--- src/rtl/count_display.sv ---
// Display back end: synchronises a 7-bit count, converts it to BCD with a sequential
// shift-and-add-3 engine and scans three active-low seven-segment digits.
// Optional leading-zero blanking via `COUNT_DISPLAY_BLANK_EN.
module count_display #(
    parameter int unsigned REFRESH_DIV = 50000
) (
    input  logic       clk,
    input  logic       rst,
    input  logic [6:0] count_in,
    output logic [6:0] seg,
    output logic [2:0] an,
    output logic       busy
);

    localparam int unsigned RW = $clog2(REFRESH_DIV);
    localparam logic [RW-1:0] REF_MAX = RW'(REFRESH_DIV - 1);

    typedef enum logic [1:0] {
        IDLE,
        SHIFT,
        COMMIT
    } state_t;

    state_t        state;
    logic [6:0]    s1;
    logic [6:0]    s2;
    logic [6:0]    last;
    logic          first;
    logic [2:0]    bitcnt;
    logic [18:0]   sr;
    logic [18:0]   sr_adj;
    logic [11:0]   disp_bcd;
    logic [RW-1:0] refcnt;
    logic [1:0]    digit;
    logic [3:0]    nib_c;
    logic          blank_c;
    logic [6:0]    seg_c;
    logic [2:0]    an_c;

    function automatic logic [3:0] add3(input logic [3:0] n);
        return (n >= 4'd5) ? n + 4'd3 : n;
    endfunction

    function automatic logic [6:0] decode(input logic [3:0] d);
        logic [6:0] s;
        case (d)
            4'd0:    s = 7'b1000000;
            4'd1:    s = 7'b1111001;
            4'd2:    s = 7'b0100100;
            4'd3:    s = 7'b0110000;
            4'd4:    s = 7'b0011001;
            4'd5:    s = 7'b0010010;
            4'd6:    s = 7'b0000010;
            4'd7:    s = 7'b1111000;
            4'd8:    s = 7'b0000000;
            4'd9:    s = 7'b0010000;
            default: s = 7'b1111111;
        endcase
        return s;
    endfunction

    // Layout: [18:15] hundreds, [14:11] tens, [10:7] ones, [6:0] binary remainder
    always_comb begin
        sr_adj = {add3(sr[18:15]), add3(sr[14:11]), add3(sr[10:7]), sr[6:0]};
    end

    // Input synchroniser and conversion FSM
    always_ff @(posedge clk) begin
        if (rst) begin
            s1       <= 7'd0;
            s2       <= 7'd0;
            last     <= 7'd0;
            first    <= 1'b1;
            state    <= IDLE;
            bitcnt   <= 3'd0;
            sr       <= 19'd0;
            disp_bcd <= 12'd0;
            busy     <= 1'b0;
        end else begin
            s1 <= count_in;
            s2 <= s1;
            case (state)
                IDLE: begin
                    if ((s1 == s2) && ((s2 != last) || first)) begin
                        sr     <= {12'd0, s2};
                        last   <= s2;
                        first  <= 1'b0;
                        bitcnt <= 3'd7;
                        busy   <= 1'b1;
                        state  <= SHIFT;
                    end
                end
                SHIFT: begin
                    sr     <= sr_adj << 1;
                    bitcnt <= bitcnt - 3'd1;
                    if (bitcnt == 3'd1) begin
                        state <= COMMIT;
                    end
                end
                COMMIT: begin
                    disp_bcd <= sr[18:7];
                    busy     <= 1'b0;
                    state    <= IDLE;
                end
                default: begin
                    busy  <= 1'b0;
                    state <= IDLE;
                end
            endcase
        end
    end

    // Digit select and segment decode for the current scan position
    always_comb begin
        an_c    = 3'b111;
        nib_c   = 4'd0;
        blank_c = 1'b0;
        case (digit)
            2'd0: begin
                an_c  = 3'b110;
                nib_c = disp_bcd[3:0];
            end
            2'd1: begin
                an_c  = 3'b101;
                nib_c = disp_bcd[7:4];
`ifdef COUNT_DISPLAY_BLANK_EN
                blank_c = (disp_bcd[11:4] == 8'd0);
`endif
            end
            2'd2: begin
                an_c  = 3'b011;
                nib_c = disp_bcd[11:8];
`ifdef COUNT_DISPLAY_BLANK_EN
                blank_c = (disp_bcd[11:8] == 4'd0);
`endif
            end
            default: blank_c = 1'b1;
        endcase
        seg_c = blank_c ? 7'b1111111 : decode(nib_c);
    end

    // Refresh divider, scan position and registered pin drivers
    always_ff @(posedge clk) begin
        if (rst) begin
            refcnt <= '0;
            digit  <= 2'd0;
            an     <= 3'b111;
            seg    <= 7'h7F;
        end else begin
            if (refcnt == REF_MAX) begin
                refcnt <= '0;
                digit  <= (digit == 2'd2) ? 2'd0 : digit + 2'd1;
            end else begin
                refcnt <= refcnt + RW'(1);
            end
            an  <= an_c;
            seg <= seg_c;
        end
    end

endmodule

--- config.mk ---
export PLATFORM = asap7
export DESIGN_NAME = count_display
export DESIGN_NICKNAME = d
export VERILOG_FILES = /design/src/rtl/count_display.sv
export SDC_FILE = /design/constraint.sdc
export NUM_CORES = 1
export LEC_CHECK = 0
export ABC_CLOCK_PERIOD_IN_PS = 363
export BUFFER_PORTS_ARGS = -buffer_cell BUFx2_ASAP7_75t_R
export CORE_MARGIN = 1
export CORE_UTILIZATION = 40
export CORNER = BC
export CTS_BUF_LIST = BUFx2_ASAP7_75t_R
export CTS_CLUSTER_SIZE = 28
export DETAILED_ROUTE_END_ITERATION = 10
export PLACE_DENSITY = 0.58
export SLEW_MARGIN = 20
export SYNTH_ARGS = -nofsm -noshare
export SYNTH_HDL_FRONTEND = slang
export SYNTH_SLANG_ARGS = --single-unit
--- constraint.sdc ---
# times in ps, capacitances in fF
create_clock -name clk -period 363 [get_ports clk]
set_input_delay 36.3 -clock clk [delete_from_list [all_inputs] [get_ports clk]]
set_output_delay 36.3 -clock clk [all_outputs]
set_load 10 [all_outputs]
==> results of run 1 <==
-- placed cells by master, fill, tap and decap left out, drive strengths merged --
| master | instances |
|---|---|
| BUF | 38 |
| DFFHQN | 87 |
| AOI22 | 2 |
| OR5 | 3 |
| XOR2 | 10 |
| AO22 | 1 |
| XNOR2 | 12 |
| INV | 49 |
| OR2 | 10 |
| AOI211 | 8 |
| AO21 | 33 |
| AO33 | 2 |
| OR3 | 43 |
| AO211 | 1 |
| AND2 | 20 |
| AO32 | 1 |
| NOR2 | 13 |
| NAND3 | 1 |
| OA211 | 21 |
| OA21 | 2 |
| NAND2 | 29 |
| OR4 | 4 |
| AO221 | 3 |
| AND3 | 23 |
| OAI21 | 18 |
| AND4 | 5 |
| OAI22 | 3 |
| AOI21 | 21 |
| AOI221 | 1 |
-- power by group --
group / switching (mW) / internal, mW / total, mW / leakage, nW
Sequential: 0.00950 / 0.373 / 0.382 / 14.0
Clock: 0.127 / 0.0455 / 0.173 / 0.728
Combinational: 0.0432 / 0.0343 / 0.0776 / 25.5
-- cells by family after synthesis --
group | share of synthesized area, %
simple gates | 22.9
flops | 42.2
xor+xnor | 5.89
buf+inv | 6.42
compound gates | 22.7
-- final cells by class --
class	count	area (µm²)
Sequential cell	87	25.4
Fill cell	732	84.2
Tap cell	90	2.62
Timing Repair Buffer	28	2.07
Clock inverter	6	0.437
Multi-Input combinational cell	290	31.0
Inverter	43	1.88
Clock buffer	10	0.729
-- path summary, 6_finish.rpt --
kind	endpoint	start	slack (ps)	depth (start not counted)
worst max-delay path	first	s2[5]	110	5
worst min-delay path	s1[1]	count_in[1]	7	3
worst max register to register	first	s2[5]	110	5
worst min register to register	s2[1]	s1[1]	38	1
-- worst register-to-register path, stage by stage (launching register included) --
cell and delay [ps]:
DFFHQNx1_ASAP7_75t_R 54, XOR2x2_ASAP7_75t_R 25, OR4x1_ASAP7_75t_R 27, OA211x2_ASAP7_75t_R 66, NAND2x2_ASAP7_75t_R 52, AO21x1_ASAP7_75t_R 23
-- flip-flops by register name, indices dropped and copies added (netlist names) --
| signal | cells |
|---|---|
| last | 7 |
| disp_bcd | 12 |
| busy | 1 |
| s2 | 7 |
| first | 1 |
| an | 3 |
| state | 2 |
| sr | 19 |
| digit | 2 |
| seg | 7 |
| s1 | 7 |
| bitcnt | 3 |
| refcnt | 16 |
-- metal layers --
metal	up-vias	wire, µm
M2	2035	414
M4	25	45
M7	-	0
M1	1559	-
M5	4	26
M6	0	0
M3	121	438
-- metrics by stage --
step	hold slack, ps	setup WS [ps]	instance area [µm²]	util, %
after global placement	39.3	116	62.4	42.1
after global routing	2.61	102	64.1	43.2
after detailed placement	39.3	112	62.4	42.1
final	7.48	110	64.1	43.2
after CTS	5.05	113	64.1	43.2
after floorplan	37.4	148	60.2	-
==> results.json, run 1 <==
{
  "report.power.total_mw": 0.633,
  "setup_viol": 0,
  "groute.usage.overall_pct": 5.73,
  "relSlewSlack_pct": 54.5,
  "synth_common_cells": "DFFHQNx1_ASAP7_75t_R, INVx1_ASAP7_75t_R, OR3x1_ASAP7_75t_R",
  "die-height_um": 14.3,
  "effective_utilization_at_floorplan_pct": 40.6,
  "ys_top_cells_by_area": "DFFHQNx1_ASAP7_75t_R, OR3x1_ASAP7_75t_R, AO21x1_ASAP7_75t_R, AOI21x1_ASAP7_75t_R, NAND2x1_ASAP7_75t_R",
  "timing_max_transition_violations_final": 0,
  "classification_of_the_worst_setup_path": "flop to flop",
  "placed_cells_incl_taps": 531,
  "yosys_warns": 1,
  "drt_pre_antenna_iters": 3,
  "clock-sinks": 87,
  "critical_path_peak_fanout": 37,
  "yosysMostFrequentCell": "DFFHQNx1_ASAP7_75t_R",
  "first_iter_violations": 59,
  "postSynthCellCount": 446,
  "vias": 3744,
  "instances_no_fill": 554,
  "clk-insertion-delay-late_ps": 51,
  "synth.lib_cells_used.distinct": 37,
  "synth.avg_cell_area_um2": 0.135,
  "crit_chain": "XOR2x2 -> OR4x1 -> OA211x2 -> NAND2x2 -> AO21x1",
  "globalRoutem4Util_pct": 1.51,
  "syn_std_cell_area_um2": 60.2,
  "die_area_um2": 204,
  "totalNegativeSetupSlack_ps": 0,
  "fp-row-count": 45,
  "global_route.peak_usage_layer": "M2",
  "worst_path_buffer_plus_inverter_count": 0,
  "timing.final.crit_share_pct": 69.7,
  "synth_seq_area_share_pct": 42.2,
  "dp_hpwl_um": 618,
  "vdd.ir_drop.worst_mv": 2.17,
  "numCtsBuffers": 9,
  "drc": 0,
  "syn2layout_area_growth_pct": 6.44,
  "first_global_vias": 3409,
  "floorplan.die.width_um": 14.3,
  "via_per_instance_ratio": 6.76,
  "cts.clk_slew.worst_paths_ps": 30,
  "pin_count": 20,
  "powerDensity_mw_per_mm2": 9870,
  "post_layout_minimum_cycle_time_ps": 253,
  "buffer_ports.inserted": 19,
  "use_m2_pct": 13.6,
  "clock.fmax_ghz": 3.95,
  "ys_ff_latch": 87,
  "drv_cap": 0,
  "detail_routed_net_length_per_standard_cell_um": 1.67,
  "hold_viol_final": 0,
  "cp.required_ps": 405,
  "timing.critical_path.slowest_stage_cell": "OA211x2_ASAP7_75t_R",
  "crit_arrival_ps": 295,
  "post_cts_resized": 0,
  "clk_root_buffer_cell": "BUFx2_ASAP7_75t_R",
  "tightestPinTransition_ps": 146,
  "worstHoldPathType": "primary input to flop",
  "setup.worst_path.start_class": "flop",
  "timing.clock.skew_ps": 5.46,
  "asyncSetResetFlopFracSynth_pct": 0,
  "core_um2": 148,
  "status": "finished clean",
  "post-cts-setup-buffer-count": 0,
  "drt_total_wl_um": 926,
  "layout-drive-gt1-share_pct": 27.4,
  "global_route_wire_length_before_repair_mm": 1.55,
  "area_share_of_the_largest_cell_type_after_synthesis_pct": 42.2,
  "rsz0062_at_grt": "no",
  "hold_buffers": 7,
  "end_kind": "flop",
  "synth_largest_area_cell": "DFFHQNx1_ASAP7_75t_R",
  "cts_tree": "built",
  "family_of_cells_with_the_greatest_summed_delay_on_the_critical_path": "compound AO/OA/AOI/OAI gates",
  "htree_num_levels": 3,
  "layout.nets": 468,
  "antennaDiodeCount": 0,
  "synth_fp_nets": 455,
  "grt_start_max_net_pins": 39,
  "antenna_violating_nets_post_route": 0,
  "clockBufferDepth": 2,
  "synthFlopType": "DFFHQNx1_ASAP7_75t_R",
  "total_overflow_reported_by_the_global_router": 0,
  "gp_congestion": 0.500,
  "global_route.usage.m3_pct": 10.5,
  "critical_path.max_stage_delay_ps": 66,
  "leakage_nw": 40.3
}
No activity file was read; power rests on OpenSTA's default activity.
==> run 2: changes to the inputs <==
--- a/config.mk
+++ b/config.mk
@@ -5,7 +5,7 @@
 export SDC_FILE = /design/constraint.sdc
 export NUM_CORES = 1
 export LEC_CHECK = 0
-export ABC_CLOCK_PERIOD_IN_PS = 363
+export ABC_CLOCK_PERIOD_IN_PS = 250
 export BUFFER_PORTS_ARGS = -buffer_cell BUFx2_ASAP7_75t_R
 export CORE_MARGIN = 1
 export CORE_UTILIZATION = 40
==> constraint.sdc (replaced) <==
# times in ps, capacitances in fF
create_clock -name clk -period 250 [get_ports clk]
set_input_delay 25 -clock clk [delete_from_list [all_inputs] [get_ports clk]]
set_output_delay 25 -clock clk [all_outputs]
set_load 10 [all_outputs]
==> results.json, run 2 (same netlist as run 1, synthesis figures left out) <==
{
  "status": "finished clean",
  "timing.clock.skew_ps": 5.33,
  "critical_path_peak_fanout": 17,
  "htree_num_levels": 3,
  "pin_count": 20,
  "floorplan.die.width_um": 14.3,
  "final.fill_count": 734,
  "post_layout_minimum_cycle_time_ps": 228,
  "timing_max_transition_violations_final": 0,
  "registers_with_the_most_flip_flops": "sr x19, refcnt x16, disp_bcd x12",
  "drt_total_wl_um": 960,
  "fp-row-count": 45,
  "dp_worst_setup_slack_ps": 26.6,
  "largest-register": "sr",
  "family_of_cells_with_the_greatest_summed_delay_on_the_critical_path": "flip-flops",
  "timing.critical_path.slowest_stage_cell": "DFFHQNx1_ASAP7_75t_R",
  "antennaDiodeCount": 0,
  "whs_ps": 5.10,
  "grt_start_max_net_pins": 29,
  "drc": 0,
  "worst_path_buffer_plus_inverter_count": 1,
  "syn2layout_area_growth_pct": 8.75,
  "clockBufferDepth": 2,
  "layout-drive-gt1-share_pct": 29.6,
  "effective_utilization_at_floorplan_pct": 40.6,
  "cp.required_ps": 289,
  "worst_min_delay_path_startpoint": "count_in[0]",
  "groute.usage.overall_pct": 6.07,
  "post-cts-setup-buffer-count": 0,
  "setup_viol": 0,
  "critical_path.max_stage_delay_ps": 55,
  "largest_register_ffs": 19,
  "hold_viol_final": 0,
  "end_kind": "flop",
  "vdd.ir_drop.worst_mv": 3.13,
  "clk_root_buffer_cell": "BUFx2_ASAP7_75t_R",
  "first_iter_violations": 87,
  "first_global_vias": 3766,
  "total_overflow_reported_by_the_global_router": 0,
  "rsz0062_at_grt": "no",
  "leakage_nw": 41.6,
  "worstHoldPathType": "primary input to flop",
  "via_per_instance_ratio": 6.77,
  "setup.worst_path.start": "s2[3]",
  "detail_routed_net_length_per_standard_cell_um": 1.69,
  "drt_pre_antenna_iters": 4,
  "timing.final.crit_share_pct": 91.1,
  "layout_commonest_cell": "DFFHQNx1_ASAP7_75t_R",
  "setup.worst_path.start_class": "flop",
  "totalNegativeSetupSlack_ps": 0,
  "reg_to_reg_startpoint": "s2[3]",
  "clock.fmax_ghz": 4.39,
  "vias": 3850,
  "global_route_wire_length_before_repair_mm": 1.65,
  "clk-insertion-delay-late_ps": 52,
  "numCtsBuffers": 9,
  "tightestPinTransition_ps": 95.6,
  "buffer_ports.inserted": 19,
  "dp_hpwl_um": 652,
  "drv_cap": 0,
  "classification_of_the_worst_setup_path": "flop to flop",
  "crit_chain": "XOR2x2 -> OR4x1 -> OA211x2 -> BUFx3 -> OR3x1 -> AOI21x1",
  "cts.clk_slew.worst_paths_ps": 35,
  "relSlewSlack_pct": 70.1,
  "final.setup.worst_slack_ps": 22.2,
  "r2r_slack_ps": 22,
  "antenna_violating_nets_post_route": 0,
  "die_area_um2": 204,
  "die-height_um": 14.3,
  "layout_common_cells": "DFFHQNx1_ASAP7_75t_R, INVx1_ASAP7_75t_R, BUFx2_ASAP7_75t_R",
  "core_um2": 148,
  "clock-sinks": 87,
  "cts_tree": "built",
  "powerDensity_mw_per_mm2": 14400,
  "crit_arrival_ps": 267,
  "layout.nets": 483,
  "gp_congestion": 0.546
}
==> run 2: cell types whose count changed in the layout (fill, tap and decap cells not counted) <==
cell,change
BUFx3_ASAP7_75t_R,+5
INVx3_ASAP7_75t_R,+1
INVx2_ASAP7_75t_R,-2
BUFx2_ASAP7_75t_R,+7
INVx4_ASAP7_75t_R,+1
INVx5_ASAP7_75t_R,+1
BUFx6f_ASAP7_75t_R,+2
==> run 2: final timing paths <==
check | to | cells past startpoint
hold reg to reg | s2[2] | 1
setup / recovery | sr[13] | 6
hold / removal | s1[0] | 4
setup reg to reg | sr[13] | 6
==> run 2: through the flow <==
step                power (mW)  instances  instance area (µm²)  utilization [%]
floorplan                0.677        446                 60.2                -
global placement         0.689        538                 63.1             42.6
detailed placement       0.689        538                 63.1             42.6
CTS                      0.946        569                 65.4             44.1
global route             0.969        569                 65.4             44.1
finish                   0.942        569                 65.4             44.1
==> run 2: worst min-delay path, stage by stage <==
cell and delay [ps]:
BUFx2_ASAP7_75t_R 10, BUFx2_ASAP7_75t_R 12, BUFx2_ASAP7_75t_R 12, AND2x2_ASAP7_75t_R 12
==> run 2: what timing repair did <==
action,in CTS,in global routing
setup endpoints to repair,0,0
endpoints found under the hold margin,12,0
resized for setup,0,0
hold buffers,15,0
==> run 2: per-layer routing <==
layer / global-route usage [%] / vias up / routed length, µm
M4: 1.72 / 27 / 46
M7: 0 / - / 0
M5: 2.17 / 0 / 26
M2: 13.3 / 2123 / 408
M3: 12.3 / 111 / 478
M1: - / 1589 / -
M6: 0 / 0 / 0
==> run 2: cell type report <==
cell class              instances  area [µm²]  area share (%)
clock buffers                   9       0.656            1.00
clock inverters                 7       0.583           0.891
inverters                      43        1.88            2.87
multi-input cells             290        31.0            47.3
flip-flops and latches         87        25.4            38.8
well taps                      90        2.62            4.01
repair buffers                 43        3.38            5.17
==> run 2: report_power, final <==
group	internal [mW]	total, mW	switching (mW)
sequential	0.542	0.555	0.0136
clock	0.0679	0.268	0.200
combinational	0.0540	0.118	0.0644
total	0.664	0.942	0.278
==> run 3: changes to the inputs <==
--- a/config.mk
+++ b/config.mk
@@ -5,7 +5,7 @@
 export SDC_FILE = /design/constraint.sdc
 export NUM_CORES = 1
 export LEC_CHECK = 0
-export ABC_CLOCK_PERIOD_IN_PS = 250
+export ABC_CLOCK_PERIOD_IN_PS = 240
 export BUFFER_PORTS_ARGS = -buffer_cell BUFx2_ASAP7_75t_R
 export CORE_MARGIN = 1
 export CORE_UTILIZATION = 40
==> constraint.sdc (replaced) <==
# times in ps, capacitances in fF
create_clock -name clk -period 240 [get_ports clk]
set_input_delay 24 -clock clk [delete_from_list [all_inputs] [get_ports clk]]
set_output_delay 24 -clock clk [all_outputs]
set_load 10 [all_outputs]
==> results.json, run 3 (same netlist as run 1, synthesis figures left out) <==
{
  "status": "finished clean",
  "layout_commonest_cell": "DFFHQNx1_ASAP7_75t_R",
  "effective_utilization_at_floorplan_pct": 40.6,
  "clk-insertion-delay-late_ps": 50,
  "layout.nets": 486,
  "worst_path_buffer_plus_inverter_count": 1,
  "vias": 3824,
  "drt_pre_antenna_iters": 4,
  "setup.worst_path.start_class": "flop",
  "setup_viol": 0,
  "tightestPinTransition_ps": 95.8,
  "clk_root_buffer_cell": "BUFx2_ASAP7_75t_R",
  "groute.usage.overall_pct": 6.05,
  "buffer_ports.inserted": 19,
  "critical_path.max_stage_delay_ps": 53,
  "first_global_vias": 3628,
  "die_area_um2": 204,
  "critical_path_peak_fanout": 18,
  "layout_common_cells": "DFFHQNx1_ASAP7_75t_R, BUFx2_ASAP7_75t_R, INVx1_ASAP7_75t_R",
  "m2Wirelength_um": 432,
  "fp-row-count": 45,
  "cts.clk_slew.worst_paths_ps": 30,
  "antenna_violating_nets_post_route": 0,
  "timing.clock.skew_ps": 4.86,
  "vdd.ir_drop.worst_mv": 3.35,
  "core_um2": 148,
  "pin_count": 20,
  "die-height_um": 14.3,
  "postPlaceCellArea_um2": 63.6,
  "multiInputGateArea_um2": 31.0,
  "worstHoldPathType": "primary input to flop",
  "layout-drive-gt1-share_pct": 29.9,
  "largest-register": "sr",
  "end_kind": "flop",
  "registers_with_the_most_flip_flops": "sr x19, refcnt x16, disp_bcd x12",
  "cp.required_ps": 276,
  "total_overflow_reported_by_the_global_router": 0,
  "design_area_um2": 65.7,
  "drv_cap": 0,
  "timing.final.crit_share_pct": 94.3,
  "rsz0062_at_grt": "no",
  "drt_total_wl_um": 964,
  "crit_arrival_ps": 262,
  "antennaDiodeCount": 0,
  "grt_start_max_net_pins": 43,
  "drc": 0,
  "clock-sinks": 87,
  "family_of_cells_with_the_greatest_summed_delay_on_the_critical_path": "compound AO/OA/AOI/OAI gates",
  "timing.rr.end": "sr[7]",
  "m3WireLength_um": 469,
  "leakage_nw": 42.1,
  "worst_min_delay_path_startpoint": "count_in[6]",
  "first_iter_violations": 92,
  "worst-r2r-cell-count": 6,
  "min_delay_worst_endpoint": "s1[6]",
  "reg_to_reg_startpoint": "s2[5]",
  "htree_num_levels": 3,
  "min_path_cells": 4,
  "detailroute.wirelength.m4_um": 40,
  "dp_hpwl_um": 651,
  "totalNegativeSetupSlack_ps": 0,
  "gp_congestion": 0.519,
  "global_route_wire_length_before_repair_mm": 1.64,
  "detail_routed_net_length_per_standard_cell_um": 1.69,
  "largest_register_ffs": 19,
  "crit_chain": "XOR2x2 -> OR4x1 -> OA211x2 -> BUFx6f -> OR3x1 -> AOI21x1",
  "clock.fmax_ghz": 4.42,
  "post_layout_minimum_cycle_time_ps": 226,
  "hold_viol_final": 0,
  "via_per_instance_ratio": 6.70,
  "numCtsBuffers": 9,
  "relSlewSlack_pct": 70.1,
  "timing.critical_path.slowest_stage_cell": "DFFHQNx1_ASAP7_75t_R",
  "cts_tree": "built",
  "floorplan.die.width_um": 14.3,
  "sequential_cell_area_um2": 25.4,
  "final.fill_count": 733,
  "powerDensity_mw_per_mm2": 14600,
  "classification_of_the_worst_setup_path": "flop to flop",
  "clockBufferDepth": 2,
  "syn2layout_area_growth_pct": 9.13,
  "r2r_slack_ps": 14,
  "timing_max_transition_violations_final": 0
}
run 3: cell count changes in the layout (fill, tap and decap cells not counted):
cell                delta
BUFx2_ASAP7_75t_R      +1
BUFx3_ASAP7_75t_R      +2
BUFx6f_ASAP7_75t_R     +2
INVx2_ASAP7_75t_R      +1
INVx3_ASAP7_75t_R      -1
INVx4_ASAP7_75t_R      -1
INVx5_ASAP7_75t_R      -2
run 3: power by group:
group	internal, mW	total, mW	switching (mW)
combinational	0.0579	0.127	0.0689
clock	0.0687	0.254	0.185
sequential	0.564	0.576	0.0127
total	0.690	0.957	0.266
run 3: worst min-delay path: cells and delay by family:
kind,cells,cell delay (ps)
buffers and inverters,3,34
AND/OR/NAND/NOR,1,12
run 3: stage by stage:
stage / utilization (%) / hold WS [ps] / instances / power (mW) / setup slack [ps]
after floorplan: - / 26.2 / 446 / 0.705 / 24.6
after global placement: 42.9 / 37.8 / 542 / 0.720 / 21.7
after detailed placement: 42.9 / 37.8 / 542 / 0.721 / 19.7
after CTS: 44.3 / 3.77 / 571 / 0.963 / 12.9
after global routing: 44.3 / 1.99 / 571 / 0.986 / 7.50
final: 44.3 / 6.32 / 571 / 0.957 / 13.7
run 3: routing by layer:
metal / up-vias / share of wire [%] / GRT usage (%)
M1: 1594 / - / -
M2: 2107 / 45 / 13.9
M3: 101 / 49 / 11.6
M4: 22 / 4.1 / 1.78
M5: 0 / 2.2 / 2.17
M6: 0 / 0 / 0
M7: - / 0 / 0
run 3: repair_timing:
action,CTS,global route
hold endpoints to repair,7,0
setup buffers,0,0
resized for setup,0,0
endpoints found under the setup margin,0,0
hold buffers,14,0
run 3: worst max-delay path by stage:
stage                          from         end  slack (ps)  depth (start not counted)
after floorplan           refcnt[0]  refcnt[13]          25                          5
after global placement        s2[5]      sr[18]          22                          6
after detailed placement      s2[3]      sr[18]          20                          6
after CTS                     s2[3]       sr[7]          13                          6
after global routing          s2[3]       sr[8]           7                          6
final                         s2[5]       sr[7]          14                          6
run 3: cell type report:
| type | count | area share, % |
|---|---|---|
| Clock inverter | 4 | 0.422 |
| Tap cell | 90 | 4.00 |
| Inverter | 43 | 2.86 |
| Timing Repair Buffer | 46 | 5.75 |
| Multi-Input combinational cell | 290 | 47.1 |
| Sequential cell | 87 | 38.6 |
| Clock buffer | 11 | 1.22 |
